File: src/rtl/shift_sequencer_pkg.sv
// shift_sequencer_pkg: shared FSM state and shift-op encodings
package shift_sequencer_pkg;
  typedef enum logic [1:0] {IDLE, SHIFT, DONE} state_t;
  localparam logic OP_SLL = 1'b0;
  localparam logic OP_SRA = 1'b1;
endpackage

File: src/rtl/shift_sequencer_shift_stage.sv
// shift_stage: one conditional power-of-two shift (2^k) of a 32-bit word
module shift_stage
  import shift_sequencer_pkg::*;
(
  input  logic [31:0] in,
  input  logic [2:0]  k,
  input  logic        enable,
  input  logic        op,
  output logic [31:0] out
);
  logic [4:0]         amt;
  logic signed [31:0] sra;
  logic [31:0]        sll;
  // sra is computed in its own signed variable so the ternary below cannot demote >>> to a logical shift
  always_comb begin
    amt = 5'd1 << k;
    sra = $signed(in) >>> amt;
    sll = in << amt;
    out = !enable ? in : (op == OP_SRA) ? sra : sll;
  end
endmodule

File: src/rtl/shift_sequencer.sv
// shift_sequencer: multi-cycle barrel shifter reusing one shift stage per cycle
module shift_sequencer
  import shift_sequencer_pkg::*;
#(
  parameter int EARLY_EXIT = 0
) (
  input  logic        clock,
  input  logic        reset,
  input  logic        start,
  input  logic        op,
  input  logic [31:0] data_in,
  input  logic [4:0]  shamt,
  output logic        busy,
  output logic        done,
  output logic [31:0] result
);
  state_t      state;
  logic [2:0]  k;
  logic [31:0] work;
  logic        op_q;
  logic [4:0]  shamt_q;
  logic [4:0]  rest;
  logic [31:0] stage_out;
  logic        last;
  logic        capture;

  assign result = work;

  // last stage when k hits 0, or earlier when no lower shamt bits remain and early exit is enabled
  always_comb begin
    rest    = shamt_q & ((5'd1 << k) - 5'd1);
    last    = (k == 3'd0) || (EARLY_EXIT != 0 && rest == 5'd0);
    capture = start && state != SHIFT;
  end

  shift_stage u_stage (
    .in     (work),
    .k      (k),
    .enable (shamt_q[k]),
    .op     (op_q),
    .out    (stage_out)
  );

  // FSM with registered busy/done; start is only honoured outside SHIFT
  always_ff @(posedge clock) begin
    if (reset) begin
      state   <= IDLE;
      busy    <= 1'b0;
      done    <= 1'b0;
      work    <= '0;
      k       <= 3'd4;
      op_q    <= OP_SLL;
      shamt_q <= '0;
    end else if (state == SHIFT) begin
      work  <= stage_out;
      k     <= k - 3'd1;
      state <= last ? DONE : SHIFT;
      busy  <= !last;
      done  <= last;
    end else if (capture) begin
      work    <= data_in;
      op_q    <= op;
      shamt_q <= shamt;
      k       <= 3'd4;
      state   <= SHIFT;
      busy    <= 1'b1;
      done    <= 1'b0;
    end else begin
      state <= IDLE;
      busy  <= 1'b0;
      done  <= 1'b0;
    end
  end
endmodule
File: config.mk
export PLATFORM = ihp-sg13g2
export DESIGN_NAME = shift_sequencer
export DESIGN_NICKNAME = d
export VERILOG_FILES = /design/src/rtl/shift_sequencer_pkg.sv /design/src/rtl/shift_sequencer_shift_stage.sv /design/src/rtl/shift_sequencer.sv
export SDC_FILE = /design/constraint.sdc
export NUM_CORES = 1
export LEC_CHECK = 0
export CORE_UTILIZATION = 38
export CTS_CLUSTER_SIZE = 6
export DETAILED_ROUTE_END_ITERATION = 6
export DONT_BUFFER_PORTS = 1
export GPL_TIMING_DRIVEN = 0
export SLEW_MARGIN = 20
export SYNTH_ARGS = -nofsm -noshare
export SYNTH_HDL_FRONTEND = slang
export SYNTH_SLANG_ARGS = --single-unit
File: constraint.sdc
create_clock -name clock -period 2.12 [get_ports clock]
set_input_delay 0.424 -clock clock [delete_from_list [all_inputs] [get_ports clock]]
set_output_delay 0.424 -clock clock [all_outputs]
set_load 0.03 [all_outputs]
==> impl_metrics.csv, run 1 <==
group,metric,value,unit
outcome,status,"complete, no violations",
sta,setup_viol,0,
finish,final_cell_count_no_fill,913,
logic_synthesis,netlist_area,9610,um^2
worst_setup_path,r2r_cells,12,
clock_tree,cts_setup_buffers,0,
drt,via_count,7387,
sta,final-hold-violation-count,0,
finish,drive_gt1_share,11.8,%
die,die_w,194,um
hold_path,min_path_type,"register to register",
placed_design,place_hpwl,32000,um
sta,rsz0062_at_grt,"false",
clock_tree,root_buffer,"buf_8",
worst_setup_path,critPathSlowestCell,"dfrbpq_1",
finish,synthToLayoutAreaGrowth,12.8,%
drt,route.detailed.drc,0,
grt,grt_usage,14.1,%
logic_synthesis,ys_warn_count,1,
drt,wl_metal2,13400,um
clock_tree,tritoncts,"done",
sta,whs,297,ps
finish,insertedDiodeCount,0,
flow_run,cap_violations,0,
drt,metal3_length,16000,um
placed_design,placed_cells,899,
pwr,cellLeakagePower,893,nW
die,die_height,194,um
worst_setup_path,crit_chain,"buf_16, buf_2, or2_1, buf_4, buf_1, buf_4, buf_2, nand2b_1, a221oi_1, o21ai_1, nand2_1, a221oi_1",
pwr,p_switching,1.12,mW
drt,wl_metal4,8520,um
drt,wire_per_inst,43.7,um
worst_setup_path,crit_path_max_fanout,8,
grt,grt_first_pass_wirelength,56200,um
worst_setup_path,startpoint_type,"register",
die,tap_cells,0,
finish,final_cell_area,10800,um^2
drt,via_per_inst,8.09,
logic_synthesis,ys_ff_latch,43,
sta,maxSlewViolCount,0,
drt,drt-initial-drc-count,1042,
grt,grt_pass1_vias,6910,
grt,grt.overflow.total,0,
die,pin_count,75,
worst_setup_path,slowest_delay,260,ps
placed_design,gp_congestion,0.656,
worst_setup_path,end_kind,"register",
worst_setup_path,timing.reg2reg.setup_slack,70,ps
die,start_util,39.2,%
worst_setup_path,critical_path_arrival,2090,ps
logic_synthesis,ys_seq_area_share,21.9,%
hold_path,hold_path_depth,2,
drt,drtPass1Iterations,7,
logic_synthesis,synth.avg_cell_area,12.5,um^2
logic_synthesis,synth_cell_types,37,
pwr,p_seq_share,41.5,%
finish,nNetsFinal,951,
grt,grt_max_degree,9,
pwr,p_per_area,283,nW/um^2
placed_design,place_area,10600,um^2
worst_setup_path,cp.required,2160,ps
pwr,combPwrFrac,40.2,%
pwr,ir_drop,3420,uV
worst_setup_path,path_class,"register to register",
grt,grt_antenna_before_repair,0,
pwr,switching_share,36.4,%
die,dieArea,37700,um^2
logic_synthesis,synthesis.instances,768,
clock_tree,cts_sinks,43,
die,rows,41,
clock_tree,cts_max_level,3,
drt,ant_nets,0,
sta,tightestPinTransition,349,ps
sta,fin_crit_sh,96.6,%
finish,final_common_cell,"buf_1",
sta,drv_fanout,0,
clock_tree,clk_pin_slew_worst_paths,30,ps
pwr,p_int,1.95,mW
finish,final_cell_mix,"118 x buf_1, 97 x o21ai_1, 81 x a21oi_1, 73 x nand2_1, 53 x buf_2",
drt,wl,39900,um
clock_tree,clock_latency,190,ps
sta,skew,7.32,ps
pwr,power_frac_clock,18.3,%
clock_tree,cts_buffer_depth,2,
sta,fmax,0.488,GHz
placed_design,portBuffers,0,
die,core,24500,um^2
sta,period_needed,2050,ps
sta,relSlewSlack,86.1,%
clock_tree,cts_made_buffers,9,
-- worst max-delay path: cells and delay by family (launching register included) --
family                 cells  cell delay (ps)
and+or+nand+nor            3              260
AOI/OAI and AO/OA          3              470
DFF                        1              260
buffers and inverters      6              900
-- layer usage --
| metal | track usage [%] | share of wire (%) |
|---|---|---|
| Metal5 | 0.843 | 5.0 |
| Metal3 | 22.0 | 40 |
| Metal4 | 5.96 | 21 |
| Metal2 | 28.8 | 34 |
-- flip-flops by register name, summed over array words and instances, names as in the netlist --
name / cells
result: 32
shamt_q: 5
k: 3
busy: 1
done: 1
op_q: 1
-- path summary, 6_finish.rpt --
kind,from,to
hold / removal,shamt_q[3],shamt_q[3]
hold reg to reg,shamt_q[3],shamt_q[3]
setup reg to reg,k[1],result[8]
setup / recovery,k[1],result[8]
-- power by group through the flow --
stage	sequential, mW	clock [mW]	combinational, mW
finish	1.28	0.562	1.23
global route	1.29	0.617	1.28
CTS	1.28	0.582	1.16
detailed placement	1.29	0	1.15
global placement	1.29	0	1.07
floorplan	1.27	0	0.747
-- synthesized netlist by cell type --
cell type,n,area share [%]
nand3_1,32,3.0
inv_2,2,0.15
nand3b_1,9,1.2
tiehi,1,0.076
and3_1,1,0.13
a21oi_1,81,7.6
nor2_1,42,3.2
nand2_2,3,0.34
a21oi_2,3,0.45
dfrbpq_1,43,22
buf_2,31,2.9
a22oi_1,33,3.7
buf_4,17,2.6
nor3_1,22,2.1
nand2b_2,1,0.15
nor2b_1,10,0.94
buf_16,2,0.94
a221oi_1,44,6.6
inv_1,22,1.2
buf_8,7,1.7
nand2_1,73,5.5
mux4_1,12,4.8
xnor2_1,1,0.15
or3_1,2,0.26
nor4_1,3,0.34
nor2b_2,2,0.26
nand4_1,4,0.45
mux2_1,16,3.0
or2_1,13,1.2
nor3_2,2,0.34
a21o_1,31,4.1
nor2_2,4,0.45
and2_1,9,0.85
nand2b_1,40,3.8
nor4_2,2,0.45
o21ai_1,97,9.2
buf_1,51,3.9
-- logic make-up after synthesis --
kind of cell           share of synthesized area [%]
flip-flops                                      21.9
XOR/XNOR                                       0.151
other                                         0.0755
AO/OA/AOI/OAI                                   31.7
multiplexers                                    7.78
buffers and inverters                           13.4
AND/OR/NAND/NOR                                 25.0
-- per-stage QoR --
stage	setup slack, ps	TNS [ps]	util, %	power, mW
3_3_place_gp	534	0	40.4	2.36
3_5_place_dp	-222	-1930	43.0	2.44
5_1_grt	9.09	0	44.2	3.18
4_1_cts	22.0	0	44.1	3.02
6_report	72.7	0	44.2	3.07
2_1_floorplan	825	0	-	2.02
-- what timing repair did --
| action | CTS | global route |
|---|---|---|
| resized for setup | 12 | 11 |
| setup endpoints to repair | 22 | 21 |
| hold buffers | 0 | 0 |
-- layout make-up --
class | instances | area (um^2)
plain buffers | 108 | 1150
inverters | 24 | 134
clock buffers | 9 | 212
multi-input cells | 592 | 6210
repair buffers | 89 | 686
fillers | 1593 | 13700
clock inverters | 5 | 27.2
flip-flops and latches | 43 | 2110
tie cells | 43 | 312
(Power assumes the default switching activity.)
==> run 2, diff against run 1 <==
==> constraint.sdc (replaced) <==
create_clock -name clock -period 1.8 [get_ports clock]
set_input_delay 0.36 -clock clock [delete_from_list [all_inputs] [get_ports clock]]
set_output_delay 0.36 -clock clock [all_outputs]
set_load 0.03 [all_outputs]
==> run 2 against run 1 <==
Effect of this change:
- hold slack worse by 13 ps
- largest cell class unchanged
- count of clock-buffer cells in the layout unchanged
- cell area grew 2.7%
- critical path depth did not move
- global-route usage barely moved
- clock power rose by 18%
- via count up 0.80%
- sequential cell count is the same
- setup slack got worse by 61 ps
- die area did not move
- sequential share of layout area fell by 0.49 points
- non-clock buffer count grew 6
==> impl_metrics.csv, run 2 (synthesis results as in run 1) <==
group,metric,value,unit
die,die_height,194,um
grt,grt_first_pass_wirelength,56600,um
drt,via_count,7446,
finish,final_cell_mix,"104 x buf_1, 97 x o21ai_1, 81 x a21oi_1, 73 x nand2_1, 45 x buf_2",
die,die_w,194,um
drt,via_per_inst,8.10,
sta,setup_viol,0,
sta,drv_fanout,0,
finish,fin_util,45.4,%
finish,largest_reg_flops,32,
finish,final_cell_count_no_fill,919,
sta,relSlewSlack,86.2,%
worst_setup_path,r2r_cells,12,
drt,wire_per_inst,43.6,um
die,dieArea,37700,um^2
clock_tree,clock_latency,190,ps
die,tap_cells,0,
worst_setup_path,timing.rr.start,"k[1]",
worst_setup_path,critical_path_arrival,1860,ps
sta,final-hold-violation-count,0,
clock_tree,hold_buffers,0,
worst_setup_path,timing.reg2reg.setup_slack,10,ps
drt,ant_nets,0,
clock_tree,clk_pin_slew_worst_paths,30,ps
pwr,ir_drop,5470,uV
sta,rsz0062_at_grt,"false",
finish,drive_gt1_share,14.5,%
drt,drt-initial-drc-count,1101,
placed_design,place_hpwl,32000,um
worst_setup_path,cp.required,1870,ps
clock_tree,cts_max_level,3,
flow_run,cap_violations,0,
worst_setup_path,crit_path_max_fanout,8,
grt,grt.overflow.total,0,
pwr,finalPower,3.69,mW
hold_path,hp-start,"shamt[3]",
worst_setup_path,r2r-end,"result[13]",
clock_tree,cts_made_buffers,9,
die,pin_count,75,
sta,tightestPinTransition,345,ps
hold_path,min_to,"shamt_q[3]",
finish,final_common_cell,"buf_1",
sta,period_needed,1790,ps
placed_design,placed_cells,899,
clock_tree,root_buffer,"buf_8",
sta,fmax,0.559,GHz
die,rows,41,
pwr,p_per_area,331,nW/um^2
clock_tree,tritoncts,"done",
placed_design,gp_congestion,0.656,
worst_setup_path,path_class,"register to register",
hold_path,min_path_type,"primary input to register",
grt,grt_max_degree,9,
outcome,status,"complete, no violations",
clock_tree,cts_sinks,43,
drt,drtPass1Iterations,5,
sta,fin_crit_sh,99.4,%
drt,wl,40000,um
die,start_util,39.2,%
sta,maxSlewViolCount,0,
finish,insertedDiodeCount,0,
hold_path,hold_path_depth,2,
sta,tns,0,ps
pwr,cellLeakagePower,882,nW
worst_setup_path,end_kind,"register",
sta,skew,6.90,ps
finish,nNetsFinal,957,
grt,grt_pass1_vias,6952,
clock_tree,cts_buffer_depth,2,
die,core,24500,um^2
finish,synthToLayoutAreaGrowth,15.9,%
drt,route.detailed.drc,0,
grt,grt_antenna_before_repair,0,
grt,grt_usage,14.2,%
placed_design,portBuffers,0,
worst_setup_path,startpoint_type,"register",
-- run 2: cell count changes in the layout (fill, tap and decap cells not counted), sizes merged --
| cell | delta |
|---|---|
| buf | +6 |
-- run 2: area by class of cell --
type | instances | area, um^2
clock buffer | 9 | 212
sequential | 43 | 2110
timing repair buffer | 95 | 943
fill | 1577 | 13400
clock inverter | 5 | 27.2
multi-input combinational | 592 | 6240
tie | 43 | 312
buffer | 108 | 1160
inverter | 24 | 134
-- run 2: critical path: stages, from the launching register on --
cell      delay [ps]
dfrbpq_2         220
buf_16            90
buf_4            120
buf_4            110
buf_4            120
inv_2             50
buf_2            130
buf_2            120
buf_4            120
a221oi_1         200
o21ai_1          100
a21o_1           160
a21o_1           120
-- run 2: where the power goes --
group	switching [mW]	internal (mW)	total [mW]
Combinational	0.943	0.573	1.52
Clock	0.288	0.376	0.665
Sequential	0.105	1.40	1.50
-- run 2: through the flow --
stage	setup slack [ps]	cell area (um^2)	hold WS, ps
final	11.5	11100	284
after global routing	0.0184	11100	266
after detailed placement	-542	10600	293
after global placement	214	9920	289
after CTS	1.38	11000	271
after floorplan	505	9920	277
-- run 2: how the worst max path moves through the flow --
stage	from	to	slack, ps
finish	k[1]	result[13]	10
global route	k[0]	result[7]	0.02
CTS	k[2]	result[5]	1
detailed placement	k[0]	result[24]	-540
global placement	result[10]	result[6]	210
floorplan	k[1]	result[31]	510
-- run 2: repair_timing --
action                     in CTS  in global routing
gates resized for setup        53                 27
setup buffers                   2                  4
pin swaps                       5                 11
setup endpoints to repair      37                 34
-- run 2: routing by layer --
metal   wire length, um  track usage, %
Metal2            14000            29.0
Metal3            16400            22.0
Metal4             8050            5.80
Metal5             1670           0.957
==> run 3, diff against run 2 <==
==> constraint.sdc (replaced) <==
create_clock -name clock -period 2.05 [get_ports clock]
set_input_delay 0.41 -clock clock [delete_from_list [all_inputs] [get_ports clock]]
set_output_delay 0.41 -clock clock [all_outputs]
set_load 0.03 [all_outputs]
==> run 3 against run 2 <==
Effect of this change:
- core utilization decreased by 1.1 points
- register-to-register slack improved by 40 ps
- global-route usage about the same
- non-clock buffer count decreased by 6
- sequential share of layout area increased by 0.46 points
- via count increased by 0.44%
- critical endpoint unchanged
==> impl_metrics.csv, run 3 (synthesis results as in run 1) <==
group,metric,value,unit
outcome,status,"complete, no violations",
pwr,ir_drop,3550,uV
finish,drive_gt1_share,12.6,%
drt,route.detailed.drc,0,
sta,fin_crit_sh,97.4,%
grt,grt.overflow.total,0,
sta,relSlewSlack,86.2,%
sta,tightestPinTransition,346,ps
drt,via_per_inst,8.19,
pwr,p_int,2.02,mW
grt,grt_pass1_vias,6921,
drt,metal3_length,16100,um
drt,via_count,7479,
sta,drv_fanout,0,
clock_tree,root_buffer,"buf_8",
grt,grt_antenna_before_repair,0,
finish,final_common_cell,"buf_1",
sta,fmax,0.501,GHz
drt,drt-initial-drc-count,1096,
grt,grt_max_degree,9,
hold_path,min_path_type,"register to register",
pwr,cellLeakagePower,892,nW
pwr,p_seq_share,41.4,%
worst_setup_path,cp.required,2120,ps
die,die_height,194,um
placed_design,place_hpwl,32000,um
worst_setup_path,critPathSlowestCell,"dfrbpq_2",
clock_tree,cts_max_level,3,
die,tap_cells,0,
grt,grt_usage,14.1,%
die,dieArea,37700,um^2
finish,insertedDiodeCount,0,
placed_design,portBuffers,0,
placed_design,gp_congestion,0.656,
drt,ant_nets,0,
worst_setup_path,crit_chain,"buf_16, buf_2, buf_4, buf_2, inv_2, buf_1, buf_2, buf_2, a221oi_1, o21ai_1, a21o_1, a21o_1",
pwr,p_switching,1.16,mW
worst_setup_path,crit_path_max_fanout,8,
drt,drtPass1Iterations,5,
sta,maxSlewViolCount,0,
clock_tree,cts_sinks,43,
pwr,combPwrFrac,40.3,%
pwr,finalPower,3.19,mW
worst_setup_path,slowest_delay,230,ps
die,core,24500,um^2
clock_tree,cts_made_buffers,9,
finish,synthToLayoutAreaGrowth,13.1,%
finish,final_cell_mix,"113 x buf_1, 97 x o21ai_1, 81 x a21oi_1, 73 x nand2_1, 58 x buf_2",
drt,highest_layer,"Metal5",
finish,nNetsFinal,951,
sta,skew,6.72,ps
placed_design,place_area,10600,um^2
pwr,power_frac_clock,18.3,%
drt,wl,40000,um
worst_setup_path,startpoint_type,"register",
sta,tns,0,ps
die,rows,41,
clock_tree,cts_setup_buffers,0,
pwr,p_per_area,293,nW/um^2
worst_setup_path,end_kind,"register",
clock_tree,cts_buffer_depth,2,
clock_tree,clk_pin_slew_worst_paths,30,ps
grt,grt_first_pass_wirelength,56300,um
sta,period_needed,2000,ps
finish,largest_reg_flops,32,
sta,setup_viol,0,
die,start_util,39.2,%
pwr,switching_share,36.5,%
drt,wire_per_inst,43.8,um
worst_setup_path,path_class,"register to register",
finish,final_cell_area,10900,um^2
drt,wl_metal4,8460,um
sta,final-hold-violation-count,0,
drt,wl_metal2,13600,um
die,pin_count,75,
sta,rsz0062_at_grt,"false",
clock_tree,tritoncts,"done",
worst_setup_path,path_common_cell,"buf_2",
die,die_w,194,um
worst_setup_path,critical_path_arrival,2060,ps
clock_tree,clock_latency,190,ps
flow_run,cap_violations,0,
[run 3: cell count changes in the layout (fill, tap and decap cells not counted), sizes merged]
cell | previous run | this run
buf | 212 | 206
[run 3: power groups by stage]
stage / combinational (mW) / clock, mW / sequential (mW)
2_1_floorplan: 0.773 / 0 / 1.32
3_3_place_gp: 1.11 / 0 / 1.33
3_5_place_dp: 1.19 / 0 / 1.34
4_1_cts: 1.20 / 0.602 / 1.33
5_1_grt: 1.33 / 0.638 / 1.33
6_report: 1.28 / 0.582 / 1.32
[run 3: area by class of cell]
cell class                 instances  area [um^2]
clock buffer                       9          212
clock inverter                     5         27.2
tie                               43          312
timing repair buffer              89          695
inverter                          24          134
fill                            1591        13700
buffer                           108         1150
sequential                        43         2110
multi-input combinational        592         6230
[run 3: through the flow]
stage,setup WS (ps),cells,util (%),hold WS (ps)
6_report,53.1,913,44.3,297
5_1_grt,5.77,913,44.3,316
4_1_cts,8.97,913,44.1,302
3_5_place_dp,-292,899,43.0,293
3_3_place_gp,464,810,40.4,289
2_1_floorplan,755,810,-,277
[run 3: critical path: cells and delay by family (launching register included)]
family / cells / cell delay [ps]
buffers and inverters: 8 / 1050
AOI/OAI and AO/OA: 4 / 610
DFF: 1 / 230
[run 3: timing repair]
item | CTS | global route
endpoints found under the setup margin | 26 | 23
pin swaps | 0 | 1
cloned | 0 | 0
hold buffers | 0 | 0
resized for setup | 16 | 14
[run 3: final timing paths]
kind              depth (start not counted)    endpoint  startpoint  slack (ps)
setup / recovery                         12  result[13]        k[1]          50
hold / removal                            2  shamt_q[0]  shamt_q[0]         300
setup reg to reg                         12  result[13]        k[1]          50
hold reg to reg                           2  shamt_q[0]  shamt_q[0]         300
[run 3: routing by layer]
metal / GRT usage [%] / vias up
Metal5: 0.948 / -
Metal4: 6.02 / 261
Metal3: 21.9 / 950
Metal2: 28.8 / 3232
Metal1: - / 3036
